File: config.mk
export PLATFORM = ihp-sg13g2
export DESIGN_NAME = vga_frame_reader
export DESIGN_NICKNAME = d
export VERILOG_FILES = /design/src/rtl/vga_frame_reader_pkg.sv /design/src/rtl/vga_timing_gen.sv /design/src/rtl/vga_frame_reader.sv
export SDC_FILE = /design/constraint.sdc
export NUM_CORES = 1
export LEC_CHECK = 0
export ABC_AREA = 1
export BUFFER_PORTS_ARGS = -buffer_cell sg13g2_buf_2
export CORE_MARGIN = 20
export CORE_UTILIZATION = 46
export CTS_CLUSTER_DIAMETER = 40
export DETAILED_ROUTE_END_ITERATION = 8
export PLACE_DENSITY = 0.62
export SLEW_MARGIN = 30
export SYNTH_ARGS = -nofsm -noshare
export SYNTH_HDL_FRONTEND = slang
export SYNTH_SLANG_ARGS = --single-unit
File: constraint.sdc
create_clock -name clk -period 4.8 [get_ports clk]
set_input_delay 0.72 -clock clk [delete_from_list [all_inputs] [get_ports clk]]
set_output_delay 0.72 -clock clk [all_outputs]
set_load 0.02 [all_outputs]
File: src/rtl/vga_frame_reader_pkg.sv
// Shared constants for the camera-to-VGA path: default 640x480@60 timing,
// RGB332 field positions and the RGB332 -> RGB444 expansion.
package vga_frame_reader_pkg;

  localparam int unsigned DEF_H_VIS  = 640;
  localparam int unsigned DEF_H_FP   = 16;
  localparam int unsigned DEF_H_SYNC = 96;
  localparam int unsigned DEF_H_BP   = 48;
  localparam int unsigned DEF_V_VIS  = 480;
  localparam int unsigned DEF_V_FP   = 10;
  localparam int unsigned DEF_V_SYNC = 2;
  localparam int unsigned DEF_V_BP   = 33;

  localparam int unsigned CNT_W  = 10;
  localparam int unsigned ADDR_W = 15;
  localparam int unsigned PIX_W  = 8;
  localparam int unsigned RGB_W  = 12;

  // RGB332 layout {R[2:0], G[2:0], B[1:0]}, shared with the capture stage.
  localparam int unsigned R_MSB = 7;
  localparam int unsigned R_LSB = 5;
  localparam int unsigned G_MSB = 4;
  localparam int unsigned G_LSB = 2;
  localparam int unsigned B_MSB = 1;
  localparam int unsigned B_LSB = 0;

  // Bit replication keeps full-scale codes at 4'hF and zero at zero.
  function automatic logic [RGB_W-1:0] rgb332_to_444(input logic [PIX_W-1:0] pix);
    logic [2:0] r;
    logic [2:0] g;
    logic [1:0] b;
    r = pix[R_MSB:R_LSB];
    g = pix[G_MSB:G_LSB];
    b = pix[B_MSB:B_LSB];
    return {r, r[2], g, g[2], b, b};
  endfunction

endpackage

File: src/rtl/vga_timing_gen.sv
// Horizontal/vertical pixel counters with raw sync, visible flag and
// line-end / frame-end strobes.
module vga_timing_gen import vga_frame_reader_pkg::*; #(
  parameter int unsigned H_VIS  = DEF_H_VIS,
  parameter int unsigned H_FP   = DEF_H_FP,
  parameter int unsigned H_SYNC = DEF_H_SYNC,
  parameter int unsigned H_BP   = DEF_H_BP,
  parameter int unsigned V_VIS  = DEF_V_VIS,
  parameter int unsigned V_FP   = DEF_V_FP,
  parameter int unsigned V_SYNC = DEF_V_SYNC,
  parameter int unsigned V_BP   = DEF_V_BP
) (
  input  logic             clk,
  input  logic             rst,
  output logic [CNT_W-1:0] hcnt,
  output logic [CNT_W-1:0] vcnt,
  output logic             hsync_on,
  output logic             vsync_on,
  output logic             visible,
  output logic             line_end,
  output logic             frame_end
);

  localparam int unsigned H_TOTAL = H_VIS + H_FP + H_SYNC + H_BP;
  localparam int unsigned V_TOTAL = V_VIS + V_FP + V_SYNC + V_BP;

  localparam logic [CNT_W-1:0] H_LAST  = CNT_W'(H_TOTAL - 1);
  localparam logic [CNT_W-1:0] V_LAST  = CNT_W'(V_TOTAL - 1);
  localparam logic [CNT_W-1:0] H_VEND  = CNT_W'(H_VIS);
  localparam logic [CNT_W-1:0] V_VEND  = CNT_W'(V_VIS);
  localparam logic [CNT_W-1:0] HS_BEG  = CNT_W'(H_VIS + H_FP);
  localparam logic [CNT_W-1:0] HS_END  = CNT_W'(H_VIS + H_FP + H_SYNC);
  localparam logic [CNT_W-1:0] VS_BEG  = CNT_W'(V_VIS + V_FP);
  localparam logic [CNT_W-1:0] VS_END  = CNT_W'(V_VIS + V_FP + V_SYNC);

  logic [CNT_W-1:0] hcnt_q, hcnt_d;
  logic [CNT_W-1:0] vcnt_q, vcnt_d;

  always_comb begin
    line_end  = (hcnt_q == H_LAST);
    frame_end = line_end && (vcnt_q == V_LAST);
    hcnt_d    = line_end ? '0 : hcnt_q + 1'b1;
    vcnt_d    = vcnt_q;
    if (frame_end) begin
      vcnt_d = '0;
    end else if (line_end) begin
      vcnt_d = vcnt_q + 1'b1;
    end
  end

  always_ff @(posedge clk) begin
    if (rst) begin
      hcnt_q <= '0;
      vcnt_q <= '0;
    end else begin
      hcnt_q <= hcnt_d;
      vcnt_q <= vcnt_d;
    end
  end

  assign hcnt     = hcnt_q;
  assign vcnt     = vcnt_q;
  assign hsync_on = (hcnt_q >= HS_BEG) && (hcnt_q < HS_END);
  assign vsync_on = (vcnt_q >= VS_BEG) && (vcnt_q < VS_END);
  assign visible  = (hcnt_q < H_VEND) && (vcnt_q < V_VEND);

endmodule

File: src/rtl/vga_frame_reader.sv
// Display side of the camera pipeline: reads the RGB332 frame buffer, upscales it by
// 2^SCALE_SHIFT and drives RGB444 VGA with syncs delayed to match the colour path.
module vga_frame_reader import vga_frame_reader_pkg::*; #(
  parameter int unsigned IMG_W       = 160,
  parameter int unsigned IMG_H       = 120,
  parameter int unsigned SCALE_SHIFT = 2,
  parameter int unsigned H_VIS       = DEF_H_VIS,
  parameter int unsigned H_FP        = DEF_H_FP,
  parameter int unsigned H_SYNC      = DEF_H_SYNC,
  parameter int unsigned H_BP        = DEF_H_BP,
  parameter int unsigned V_VIS       = DEF_V_VIS,
  parameter int unsigned V_FP        = DEF_V_FP,
  parameter int unsigned V_SYNC      = DEF_V_SYNC,
  parameter int unsigned V_BP        = DEF_V_BP,
  parameter int unsigned RAM_LAT     = 1
) (
  input  logic              clk,
  input  logic              rst,
  output logic [ADDR_W-1:0] DP_RAM_addr_in,
  input  logic [PIX_W-1:0]  DP_RAM_data_in,
  output logic              vga_hsync,
  output logic              vga_vsync,
  output logic [3:0]        vga_r,
  output logic [3:0]        vga_g,
  output logic [3:0]        vga_b,
  output logic              frame_start
);

  localparam int unsigned LAT = 2 + RAM_LAT;

  localparam logic [CNT_W-1:0]  IMG_X_END = CNT_W'(IMG_W << SCALE_SHIFT);
  localparam logic [CNT_W-1:0]  IMG_Y_END = CNT_W'(IMG_H << SCALE_SHIFT);
  localparam logic [7:0]        SUB_LAST  = 8'((1 << SCALE_SHIFT) - 1);
  localparam logic [ADDR_W-1:0] ROW_STEP  = ADDR_W'(IMG_W);

  logic [CNT_W-1:0] hcnt, vcnt;
  logic             hsync_on, vsync_on, visible, line_end, frame_end;
  logic             img_valid, img_line, fs_raw;

  vga_timing_gen #(
    .H_VIS  (H_VIS),
    .H_FP   (H_FP),
    .H_SYNC (H_SYNC),
    .H_BP   (H_BP),
    .V_VIS  (V_VIS),
    .V_FP   (V_FP),
    .V_SYNC (V_SYNC),
    .V_BP   (V_BP)
  ) u_timing (
    .clk       (clk),
    .rst       (rst),
    .hcnt      (hcnt),
    .vcnt      (vcnt),
    .hsync_on  (hsync_on),
    .vsync_on  (vsync_on),
    .visible   (visible),
    .line_end  (line_end),
    .frame_end (frame_end)
  );

  assign img_line  = (vcnt < IMG_Y_END);
  assign img_valid = visible && img_line && (hcnt < IMG_X_END);
  assign fs_raw    = (hcnt == '0) && (vcnt == '0);

  // Address generation: sub-counters replicate each stored pixel/line 2^SCALE_SHIFT times.
  logic [ADDR_W-1:0] col_q, col_d, row_base_q, row_base_d, addr_q;
  logic [7:0]        sub_x_q, sub_x_d, sub_y_q, sub_y_d;

  always_comb begin
    col_d      = col_q;
    sub_x_d    = sub_x_q;
    row_base_d = row_base_q;
    sub_y_d    = sub_y_q;
    if (img_valid) begin
      if (sub_x_q == SUB_LAST) begin
        sub_x_d = '0;
        col_d   = col_q + 1'b1;
      end else begin
        sub_x_d = sub_x_q + 1'b1;
      end
    end
    if (line_end) begin
      col_d   = '0;
      sub_x_d = '0;
      if (img_line) begin
        if (sub_y_q == SUB_LAST) begin
          sub_y_d    = '0;
          row_base_d = row_base_q + ROW_STEP;
        end else begin
          sub_y_d = sub_y_q + 1'b1;
        end
      end
    end
    if (frame_end) begin
      row_base_d = '0;
      sub_y_d    = '0;
    end
  end

  always_ff @(posedge clk) begin
    if (rst) begin
      col_q      <= '0;
      sub_x_q    <= '0;
      row_base_q <= '0;
      sub_y_q    <= '0;
      addr_q     <= '0;
    end else begin
      col_q      <= col_d;
      sub_x_q    <= sub_x_d;
      row_base_q <= row_base_d;
      sub_y_q    <= sub_y_d;
      if (img_valid) begin
        addr_q <= row_base_q + col_q;
      end
    end
  end

  assign DP_RAM_addr_in = addr_q;

  // Valid is needed one stage early, where the RAM data lands at the colour register.
  logic [LAT-1:0] hs_pipe, vs_pipe, fs_pipe;
  logic [LAT-2:0] valid_pipe;
  logic [RGB_W-1:0] rgb_q;

  always_ff @(posedge clk) begin
    if (rst) begin
      hs_pipe    <= '0;
      vs_pipe    <= '0;
      fs_pipe    <= '0;
      valid_pipe <= '0;
      rgb_q      <= '0;
    end else begin
      hs_pipe    <= {hs_pipe[LAT-2:0], hsync_on};
      vs_pipe    <= {vs_pipe[LAT-2:0], vsync_on};
      fs_pipe    <= {fs_pipe[LAT-2:0], fs_raw};
      valid_pipe <= {valid_pipe[LAT-3:0], img_valid};
      if (valid_pipe[LAT-2]) begin
        rgb_q <= rgb332_to_444(DP_RAM_data_in);
      end else begin
        rgb_q <= '0;
      end
    end
  end

  assign vga_hsync   = ~hs_pipe[LAT-1];
  assign vga_vsync   = ~vs_pipe[LAT-1];
  assign frame_start = fs_pipe[LAT-1];
  assign vga_r       = rgb_q[11:8];
  assign vga_g       = rgb_q[7:4];
  assign vga_b       = rgb_q[3:0];

endmodule

* After elaboration in Yosys (flattened, before gate mapping) *
Cells that the tools add are included.

word-level totals
  bits in registers = 104
  latch bits = 0
  memory bits (writable) = 0
  bits in read-only memories = 0
  input bits = 10
  output and inout port bits = 30
  word-level logic and storage cells = 49
  memories = 0

cells by class
  add/sub/neg operators = 7
  multiply operators = 0
  div/mod/pow operators = 0
  magnitude comparators = 6
  equality and inequality tests = 4
  shift operators = 0
  multiplexer cells = 2
  bitwise operators = 3
  reductions and logical operators = 15

operators with widths
  kind                   number
  $add 10x1->10 const B  2
  $eq 10x10->1 const B   2
  $logic_not 10->1       2
  $lt 10x10->1 const B   2
  $lt 10x9->1 const B    2
  $add 8x1->8 const B    2
  $eq 8x2->1 const B     2
  $mux 8                 2
  $add 15x1->15 const B  1
  $add 15x15->15         1
  $add 15x8->15 const B  1
  $ge 10x10->1 const B   1
  $ge 10x9->1 const B    1
  $logic_and 1x1->1      7
  $reduce_or 2->1        3
  $reduce_and 2->1       2
  $not 1->1              3
  $reduce_and 3->1       1

* Longest topological paths before layout *
Gate-level depths: netlist of the first run.

  depth in word-level cells = 5
  depth in mapped cells = 15
  depth with buffers taken out = 14

* By module *
A second synthesis of the first run with hierarchy kept.

unflattened totals
  cell total of the unflattened synthesis = 514
  area, all modules = 8197.4 µm²

by module, submodules not included
  module            times used  cells each  area an instance (µm²)
  vga_frame_reader  1           381         6297.7
  vga_timing_gen    1           133         1899.7

* Worst setup path after synthesis of the first run *
OpenSTA, ideal clock, no wires.

  path kind = flip-flop to flip-flop
  start point = register u_timing.hcnt_q[0], in the netlist u_timing.hcnt[0]
  end point = register row_base_q[13]
  library setup time = 0.125 ns
  arrival = 1.398 ns
  slack = 3.277 ns
  cell stages (with the launch flop) = 14
  path buffers = 0
  path through = dfrbpq_1 -> nand2_2 -> nor2b_2 -> nand2_2 -> nor2_2 -> nand4_1 -> nor3_2 -> nand2_2 -> nor2_2 -> nand3_1 -> nor2b_2 -> nand2_2 -> nor4_1 -> nor3_2

on the way
  word-level cells in the longest chain between the ends = 3

ends and longest elaborated chain
  element                           line                     RTL
  from (decl)                       vga_timing_gen.sv:36     logic [CNT_W-1:0] hcnt_q, hcnt_d;
  from (signal assigned)            vga_timing_gen.sv:56     hcnt_q <= hcnt_d;
  $eq 10x10->1 (*)                  vga_timing_gen.sv:40     line_end = (hcnt_q == H_LAST);
  $logic_and 1x1->1                 vga_timing_gen.sv:41     frame_end = line_end && (vcnt_q == V_LAST);
  $reduce_or 2->1 (no source line)  n/a
  to (signal assigned)              vga_frame_reader.sv:110  row_base_q <= row_base_d;
  to (decl)                         vga_frame_reader.sv:66   logic [ADDR_W-1:0] col_q, col_d, row_base_q, row_base_d, addr_q;

Mark *: on every way between the ends. The rest lies on a longest branch, timed or not.
A chain may end at the register's enable or synchronous reset.

* Final worst setup path of the first run *
Ends and elaborated chain as after synthesis.

==> impl_metrics.ini, run 1 <==
[die]
ios = 40
initial_core_util_pct = 47.5
dieArea_um2 = 29700
die_h_um = 172
die_w_um = 172
std_cell_rows = 34
core_area_um2 = 17000
taps = 0

[detailed_routing]
drt-total-wl_mm = 11.8
routed_via_density = 5.18
first_iter_violations = 153
postRouteAntennaNets = 0
wire_per_inst_um = 18.3
drc = 0
firstDrtPassIters = 4
vias = 3343

[place]
hpwlAfterDp_mm = 9.33
io_buffer_count = 39
place_area_um2 = 9080
gp_congestion = 0.453

[synthesis]
yosysMostFrequentCell = dfrbpq_1
yosysWarningCount = 1
synthesis.area_um2 = 8050
avgSynthCellArea_um2 = 16.2
yosysSeqAreaShare_pct = 57.8
synth.top_cell.area_share_pct = 57.8
synth_common_cells = dfrbpq_1, nor2_1, inv_1, nor3_1, nand2_1
synthFlopType = dfrbpq_1
synth_largest_area_cell = dfrbpq_1
yosys-top-cells-area = dfrbpq_1, nor3_1, nor2_1
syn_inst = 496
synth-seq-cells = 95
ys_types = 26

[sta]
max_clock_freq_mhz = 554
maxSlewHeadroom_pct = 85.6
hold_slack_ps = 258
fanout_violations = 1
skew_ps = 6.30
finalCriticalPeriod_ps = 1800
hold_viol = 0
fin_crit_sh_pct = 37.6
worst_pin_slew_ps = 361
setup_violations = 0
setup_tns_ps = 0
drv_slew = 0
rsz0062_at_grt = false

[clock_network]
clockRootBuffer = buf_4
ctsResizeCount = 0
clk_latency_ps = 330
clockBufferDepth = 2
cts_hold_buf = 0
cts_tree = done
clock-sinks = 95
clk_pin_slew_ps = 40
postCtsSetupRepairBufs = 0
htreeDepth = 4
numCtsBuffers = 17

[worst_hold_path]
hold_path_depth = 1
min_from = hs_pipe[1]$_SDFF_PP0_
hold_path_class = reg2reg
hold_path_end = hs_pipe[2]$_SDFF_PP0_

[power]
p_per_area_nw_per_um2 = 164
leakage_nw = 501
ir_drop_mv = 1.73

[global_route]
grt-ovfl-total = 0
grt_busiest_layer = Metal2
use_metal2_pct = 14.4
use_metal3_pct = 9.48
grt_pass1_wl_mm = 20.1
grt_max_degree = 17
grt_pass1_vias = 3541
grtUsageTotal_pct = 5.84
grt_antenna_before_repair = 0
grtUsagemetal4_pct = 0

[cells_and_area]
drive_above_1_share_pct = 12.1
fin_area_um2 = 9470
post-route-util_pct = 55.8
diodes = 0
area_growth_pct = 17.6
final_nets = 656

[setup_path]
path_class = reg2reg
worstSetupStartpointType = flip-flop
crit_required_ps = 5010
cp.arrival_ps = 2010
r2r_end = row_base_q[13]$_SDFFE_PP0P_
cp-end-kind = flip-flop
crit_start = u_timing.hcnt[0]$_SDFF_PP0_
r2r_slack_ps = 3000
crit_fanout = 5
critical_path.reg2reg.startpoint = u_timing.hcnt[0]$_SDFF_PP0_
reg2reg_depth = 13

[status]
violations = max-fanout violations
outcome = finished with violations

[job]
timing.max_cap.violations = 0
metal layers:
layer | routed length [um] | up-vias
Metal2 | 6450 | 1420
Metal5 | 0 | -
Metal4 | 144 | 0
Metal3 | 5210 | 26
Metal1 | - | 1897
stage by stage:
step | instances | total power, mW | setup slack [ps]
after floorplan | 590 | 1.12 | 3280
after global placement | 627 | 1.13 | 3110
after detailed placement | 627 | 1.13 | 3000
after CTS | 645 | 1.57 | 2980
after global routing | 645 | 1.60 | 2810
final | 645 | 1.56 | 3000
flip-flops by register name (all words and copies together), names as in the netlist:
| register | flops |
|---|---|
| DP_RAM_addr_in | 15 |
| col_q | 15 |
| row_base_q | 10 |
| u_timing.hcnt | 10 |
| u_timing.vcnt | 10 |
| rgb_q | 8 |
| sub_x_q | 8 |
| sub_y_q | 8 |
| fs_pipe | 3 |
| hs_pipe | 3 |
| vs_pipe | 3 |
| valid_pipe | 2 |
where the power goes:
group	switching, mW	internal, mW
combinational	0.0243	0.0106
sequential	0.00230	1.08
clock	0.187	0.252
worst max-delay path, stage by stage (launching register included):
cell and delay (ps):
dfrbpq_1 200, nand2_2 60, nor2b_2 80, nand2_2 80
nor2_2 110, nand4_1 190, nor3_2 150, nand2_2 100
nor2_2 120, nand3_1 140, nor2b_2 100, nand2_2 100
nor4_1 180, nor3_2 70
area by class of cell:
class / instances / area (um2)
timing repair buffer: 52 / 448
fill: 972 / 7490
clock inverter: 1 / 5.44
tie: 95 / 689
multi-input combinational: 323 / 2940
sequential: 95 / 4650
inverter: 62 / 343
clock buffer: 17 / 392
logic make-up after synthesis:
family	count (synthesis)	share of synthesized area, %
other	1	0.0901
and+or+nand+nor	255	27.7
DFF	95	57.8
buffers and inverters	77	5.61
AOI/OAI and AO/OA	52	5.95
xor gates and xnor gates	16	2.88
worst max-delay path by stage:
stage,end,slack [ps]
floorplan,row_base_q[13]$_SDFFE_PP0P_,3280
global placement,row_base_q[13]$_SDFFE_PP0P_,3110
detailed placement,row_base_q[13]$_SDFFE_PP0P_,3000
CTS,row_base_q[13]$_SDFFE_PP0P_,2980
global route,u_timing.vcnt[9]$_SDFFE_PP0P_,2810
finish,row_base_q[13]$_SDFFE_PP0P_,3000
cell usage in the layout (no fill, tap or decap), types with 5 or more instances in the layout:
master,count
buf_2,39
nand4_1,8
buf_8,16
a21oi_1,32
nand2_1,46
tiehi,95
o21ai_1,18
nand2b_1,5
nor2_1,67
nor4_1,10
inv_1,62
xnor2_1,8
dfrbpq_1,95
nand2_2,6
xor2_1,8
nor2_2,8
nor2b_1,20
nand3_1,15
nor3_1,59
buf_1,13
Power figures use the tool's default switching activity.
==> run 2: changes to the inputs <==
--- a/config.mk
+++ b/config.mk
@@ -5,13 +5,13 @@
 export SDC_FILE = /design/constraint.sdc
 export NUM_CORES = 1
 export LEC_CHECK = 0
-export ABC_AREA = 1
+export ABC_AREA = 0
 export BUFFER_PORTS_ARGS = -buffer_cell sg13g2_buf_2
 export CORE_MARGIN = 20
 export CORE_UTILIZATION = 46
 export CTS_CLUSTER_DIAMETER = 40
 export DETAILED_ROUTE_END_ITERATION = 8
-export PLACE_DENSITY = 0.62
+export PLACE_DENSITY = 0.64
 export SLEW_MARGIN = 30
 export SYNTH_ARGS = -nofsm -noshare
 export SYNTH_HDL_FRONTEND = slang
==> constraint.sdc (replaced) <==
create_clock -name clk -period 1.5 [get_ports clk]
set_input_delay 0.225 -clock clk [delete_from_list [all_inputs] [get_ports clk]]
set_output_delay 0.225 -clock clk [all_outputs]
set_load 0.02 [all_outputs]
==> run 2 against run 1 <==
Critical endpoint is now u_timing.vcnt[9]$_SDFFE_PP0P_. Maximum frequency increased by 27%. Global-route usage about the same. Register-to-register slack got worse by 2900 ps. Count of clock-buffer cells in the layout unchanged. Power increased to 3.2 times the previous value. The flow still finishes with violations (max-fanout violations). Critical path type unchanged. Largest power group unchanged. Final area increased by 7.1%.
==> impl_metrics.ini, run 2 <==
[detailed_routing]
postRouteAntennaNets = 0
drc = 0
firstDrtPassIters = 4
drt-total-wl_mm = 12.9
routed_via_density = 5.15
vias = 3453
wl_metal2_mm = 7.13
metal3WireLength_mm = 5.64
wl_metal4_um = 168
first_iter_violations = 116
wire_per_inst_um = 19.3

[global_route]
grt-ovfl-total = 0
grt_max_degree = 17
grt_pass1_vias = 3513
grt_antenna_before_repair = 0
grt_pass1_wl_mm = 21.0
grtUsageTotal_pct = 5.82

[sta]
max_clock_freq_mhz = 701
skew_ps = 4.82
setup_violations = 0
drv_slew = 0
finalCriticalPeriod_ps = 1430
fin_crit_sh_pct = 95.1
fanout_violations = 1
hold_viol = 0
worst_pin_slew_ps = 278
layout_setup_ws_ps = 73.9
maxSlewHeadroom_pct = 88.9
hold_slack_ps = 41.5

[die]
die_w_um = 176
taps = 0
die_h_um = 176
std_cell_rows = 35
dieArea_um2 = 31100
initial_core_util_pct = 47.6
ios = 40
core_area_um2 = 18000

[clock_network]
clockRootBuffer = buf_4
clk_latency_ps = 330
cts_tree = done
cts_hold_buf = 0
clockBufferDepth = 2
clk_pin_slew_ps = 40
clock-sinks = 95
numCtsBuffers = 17
htreeDepth = 4

[status]
outcome = finished with violations
violations = max-fanout violations

[setup_path]
crit_required_ps = 1720
crit_path_top_delay_cell = dfrbpq_1
critical-path-top-delay-family = simple AND/OR/NAND/NOR gates
cp-end-kind = flip-flop
path_class = reg2reg
critPathMostFrequentCell = buf_2
cp_cell_sequence = nand4_1, nor4_2, buf_2, buf_2, and4_1, and3_1, nand3_1, xnor2_1, nor2_1
worstSetupStartpointType = flip-flop
critical_path.reg2reg.startpoint = u_timing.hcnt[3]$_SDFF_PP0_
crit_fanout = 4
cp.arrival_ps = 1640
cp_slowest_stage_delay_ps = 190
cp_num_buf_inv = 2
crit_start = u_timing.hcnt[3]$_SDFF_PP0_

[synthesis]
yosysMostFrequentCell = dfrbpq_1
ys_types = 32
yosys-top-cells-area = dfrbpq_1, nor2_1, xnor2_1
synthesis.area_um2 = 8550
synth_common_cells = dfrbpq_1, nor2_1, nand2_1, xnor2_1
synthFlopType = dfrbpq_1
synth.top_cell.area_share_pct = 54.4
yosysSeqAreaShare_pct = 54.4
synth_largest_area_cell = dfrbpq_1
yosysWarningCount = 1
synth-seq-cells = 95
syn_inst = 500
avgSynthCellArea_um2 = 17.1

[cells_and_area]
fill_cells = 1004
final_cell_mix = dfrbpq_1, tiehi, nor2_1
area_growth_pct = 18.7
drive_above_1_share_pct = 11.5
final_nets = 681
diodes = 0
instances_no_fill = 670
fin_area_um2 = 10100

[worst_hold_path]
hold_path_class = in2reg
min_from = DP_RAM_data_in[6]

[place]
io_buffer_count = 39
place_area_um2 = 9660
dp.cells = 644
gp_congestion = 0.518
dp_slack_ps = 20.7
hpwlAfterDp_mm = 10.0

[power]
leakage_nw = 527
p_per_area_nw_per_um2 = 491
ir_drop_mv = 12.5

[job]
timing.max_cap.violations = 0
-- run 2: area by class of cell --
cell class / count / area (um2) / share of cell area [%]
Sequential cell: 95 / 4650 / 45.9
Clock buffer: 17 / 392 / 3.86
Timing Repair Buffer: 98 / 802 / 7.90
Tie cell: 95 / 689 / 6.80
Clock inverter: 1 / 5.44 / 0.0536
Inverter: 11 / 59.9 / 0.590
Multi-Input combinational cell: 353 / 3540 / 34.9
-- run 2: final timing paths --
kind	to	slack (ps)	depth (start not counted)
max	u_timing.vcnt[9]$_SDFFE_PP0P_	70	9
min	rgb_q[10]$_SDFF_PP0_	40	2
max reg2reg	u_timing.vcnt[9]$_SDFFE_PP0P_	70	9
min reg2reg	hs_pipe[1]$_SDFF_PP0_	260	1
-- run 2: report_power, final --
group / switching (mW) / internal, mW / total (mW)
clock: 0.601 / 0.806 / 1.41
combinational: 0.0792 / 0.0377 / 0.117
sequential: 0.00792 / 3.46 / 3.46
total: 0.688 / 4.30 / 4.99
-- run 2: routing by layer --
| metal | GRT usage, % | share of wire (%) | vias to the layer above |
|---|---|---|---|
| Metal5 | 0 | 0 | - |
| Metal4 | 0.0292 | 1.3 | 0 |
| Metal3 | 9.34 | 44 | 40 |
| Metal2 | 14.5 | 55 | 1477 |
| Metal1 | - | - | 1936 |
-- run 2: through the flow --
stage	TNS, ps	total power [mW]	util (%)
after CTS	0	5.03	55.9
after global routing	-14.6	5.14	56.5
after detailed placement	0	3.61	53.7
after global placement	0	3.61	53.7
final	0	4.99	56.5
after floorplan	-19.2	3.58	-
-- run 2: repair_timing --
action,in CTS,in global routing
resized for setup,0,7
setup buffers,0,8
endpoints found under the setup margin,0,35
-- run 2: worst reg2reg max path, stage by stage (launching register included) --
cell and delay [ps]:
dfrbpq_1 190, nand4_1 170, nor4_2 160, buf_2 130, buf_2 90, and4_1 160, and3_1 160, nand3_1 90
xnor2_1 110, nor2_1 50
-- run 2: cell families (layout without fill, tap and decap cells) --
group	Yosys count	in the layout	synth area share, %
simple gates	243	243	24.4
flops	95	95	54.4
xor+xnor	72	72	12.2
buf+inv	51	127	4.42
compound gates	37	37	4.20
other cells	1	95	0.0849
mux	1	1	0.212
==> run 3: changes to the inputs <==
--- a/config.mk
+++ b/config.mk
@@ -5,13 +5,13 @@
 export SDC_FILE = /design/constraint.sdc
 export NUM_CORES = 1
 export LEC_CHECK = 0
-export ABC_AREA = 0
+export ABC_AREA = 1
 export BUFFER_PORTS_ARGS = -buffer_cell sg13g2_buf_2
 export CORE_MARGIN = 20
 export CORE_UTILIZATION = 46
 export CTS_CLUSTER_DIAMETER = 40
 export DETAILED_ROUTE_END_ITERATION = 8
-export PLACE_DENSITY = 0.64
+export PLACE_DENSITY = 0.65
 export SLEW_MARGIN = 30
 export SYNTH_ARGS = -nofsm -noshare
 export SYNTH_HDL_FRONTEND = slang
==> run 3 against run 2 <==
Sequential cell count is the same. Sequential power is essentially flat. Non-clock buffer count grew 33. Critical path depth grew 6. Count of clock-buffer cells in the layout is the same. Die area shrank 4.5%. The flow finishes with violations (max-fanout violations, negative setup slack). Clock power is essentially flat. Worst setup slack lost 140 ps. Sequential share of layout area shrank 0.86 points. Critical path type unchanged.
==> impl_metrics.ini, run 3 (same netlist as run 1, synthesis figures left out) <==
[status]
outcome = finished with violations
violations = max-fanout violations, negative setup slack

[die]
taps = 0
die_h_um = 172
core_area_um2 = 17000
dieArea_um2 = 29700
ios = 40
die_w_um = 172
std_cell_rows = 34
initial_core_util_pct = 47.5

[cells_and_area]
final_cell_mix = tiehi, dfrbpq_1, buf_1
area_growth_pct = 28.7
fill_cells = 899
instances_no_fill = 724
final_nets = 735
diodes = 0
post-route-util_pct = 61.1
drive_above_1_share_pct = 20.3
final_common_cell = tiehi

[worst_hold_path]
hold_path_depth = 2
hold_path_class = in2reg

[clock_network]
htreeDepth = 4
clockBufferDepth = 2
cts_tree = done
clk_pin_slew_ps = 40
clock-sinks = 95
numCtsBuffers = 17
clk_latency_ps = 340
clockRootBuffer = buf_4

[detailed_routing]
wl_metal4_um = 131
postRouteAntennaNets = 0
wl_metal2_mm = 7.22
first_iter_violations = 117
vias = 3632
wire_per_inst_um = 17.9
routed_via_density = 5.02
metal3WireLength_mm = 5.63
drt-total-wl_mm = 13.0
drc = 0
firstDrtPassIters = 4

[setup_path]
cp-end-kind = flip-flop
path_class = reg2reg
cp.arrival_ps = 1780
worstSetupStartpointType = flip-flop
reg2reg_depth = 15
crit_required_ps = 1710
crit_fanout = 3

[sta]
fanout_violations = 1
hold_viol = 0
fin_crit_sh_pct = 105
drv_slew = 0
maxSlewHeadroom_pct = 87.8
setup_violations = 4
max_clock_freq_mhz = 637
rsz0062_at_grt = true
skew_ps = 4.67
worst_pin_slew_ps = 305
finalCriticalPeriod_ps = 1570
layout_setup_ws_ps = -69.2

[power]
leakage_nw = 459
p_per_area_nw_per_um2 = 482
ir_drop_mv = 10.7

[place]
io_buffer_count = 39
dp_slack_ps = -78.8
dp.cells = 677
hpwlAfterDp_mm = 9.72
gp_congestion = 0.453

[global_route]
grt_max_degree = 17
grt_pass1_wl_mm = 21.0
grt_antenna_before_repair = 0
grt-ovfl-total = 0
grt_pass1_vias = 3714
grtUsageTotal_pct = 6.09

[job]
timing.max_cap.violations = 0
run 3: cell count changes in the layout (fill, tap and decap cells not counted), moves of 28 or more:
cell	previous run	this run
inv_1	12	56
nor2_1	81	53
nor3_1	7	49
buf_1	48	82
xnor2_1	39	8
nand2_1	58	28
run 3: layer usage:
layer / part of all wire (%) / track usage, %
Metal2: 56 / 15.2
Metal3: 43 / 9.74
Metal4: 1.0 / 0
Metal5: 0 / 0
run 3: worst paths after layout:
check                                            startpoint  slack (ps)                       endpoint
worst max register to register  u_timing.hcnt[1]$_SDFF_PP0_         -70  u_timing.vcnt[9]$_SDFFE_PP0P_
worst min-delay path                      DP_RAM_data_in[6]          40           rgb_q[10]$_SDFF_PP0_
worst max-delay path            u_timing.hcnt[1]$_SDFF_PP0_         -70  u_timing.vcnt[9]$_SDFFE_PP0P_
worst min register to register        hs_pipe[0]$_SDFF_PP0_         260          hs_pipe[1]$_SDFF_PP0_
run 3: what timing repair did:
| item | in CTS | in global routing |
|---|---|---|
| resized for setup | 9 | 59 |
| hold buffers | 0 | 1 |
| endpoints found under the hold margin | 0 | 1 |
| pin swaps | 2 | 20 |
| setup buffers | 7 | 22 |
| setup endpoints to repair | 9 | 24 |
run 3: layout make-up:
type                    count  area [um2]  share of cell area, %
clock buffers              17         392                   3.78
tie cells                  95         689                   6.65
clock inverters             1        5.44                 0.0525
inverters                  62         354                   3.41
multi-input cells         323        3180                   30.7
repair buffers            131        1080                   10.4
flip-flops and latches     95        4660                   45.0
run 3: worst max-delay path, cell delays in order, from the launching register on:
cell      delay [ps]
dfrbpq_1         190
nand2_2           60
nor2b_2           60
nand2_2           60
nor2_2            70
buf_2             90
buf_8             70
nand2_2           50
nor3_2           110
nand2_2           80
nor4_2           120
nand4_1          120
nor2b_1          110
nand2_2           80
xnor2_1          110
nor2_1            60
run 3: stage by stage:
step | instance area [um2] | TNS, ps | hold WS [ps] | total power, mW
global route | 10400 | -2200 | 5.70 | 5.15
global placement | 9450 | -1.40 | 247 | 3.61
floorplan | 8740 | -23.4 | 246 | 3.57
detailed placement | 9450 | -206 | 249 | 3.61
CTS | 9960 | -45.7 | 13.3 | 5.04
finish | 10400 | -163 | 37.2 | 5.00
run 3: where the power goes:
group	internal, mW	switching, mW	total (mW)
registers	3.45	0.00701	3.46
logic	0.0434	0.0839	0.127
clock network	0.806	0.605	1.41
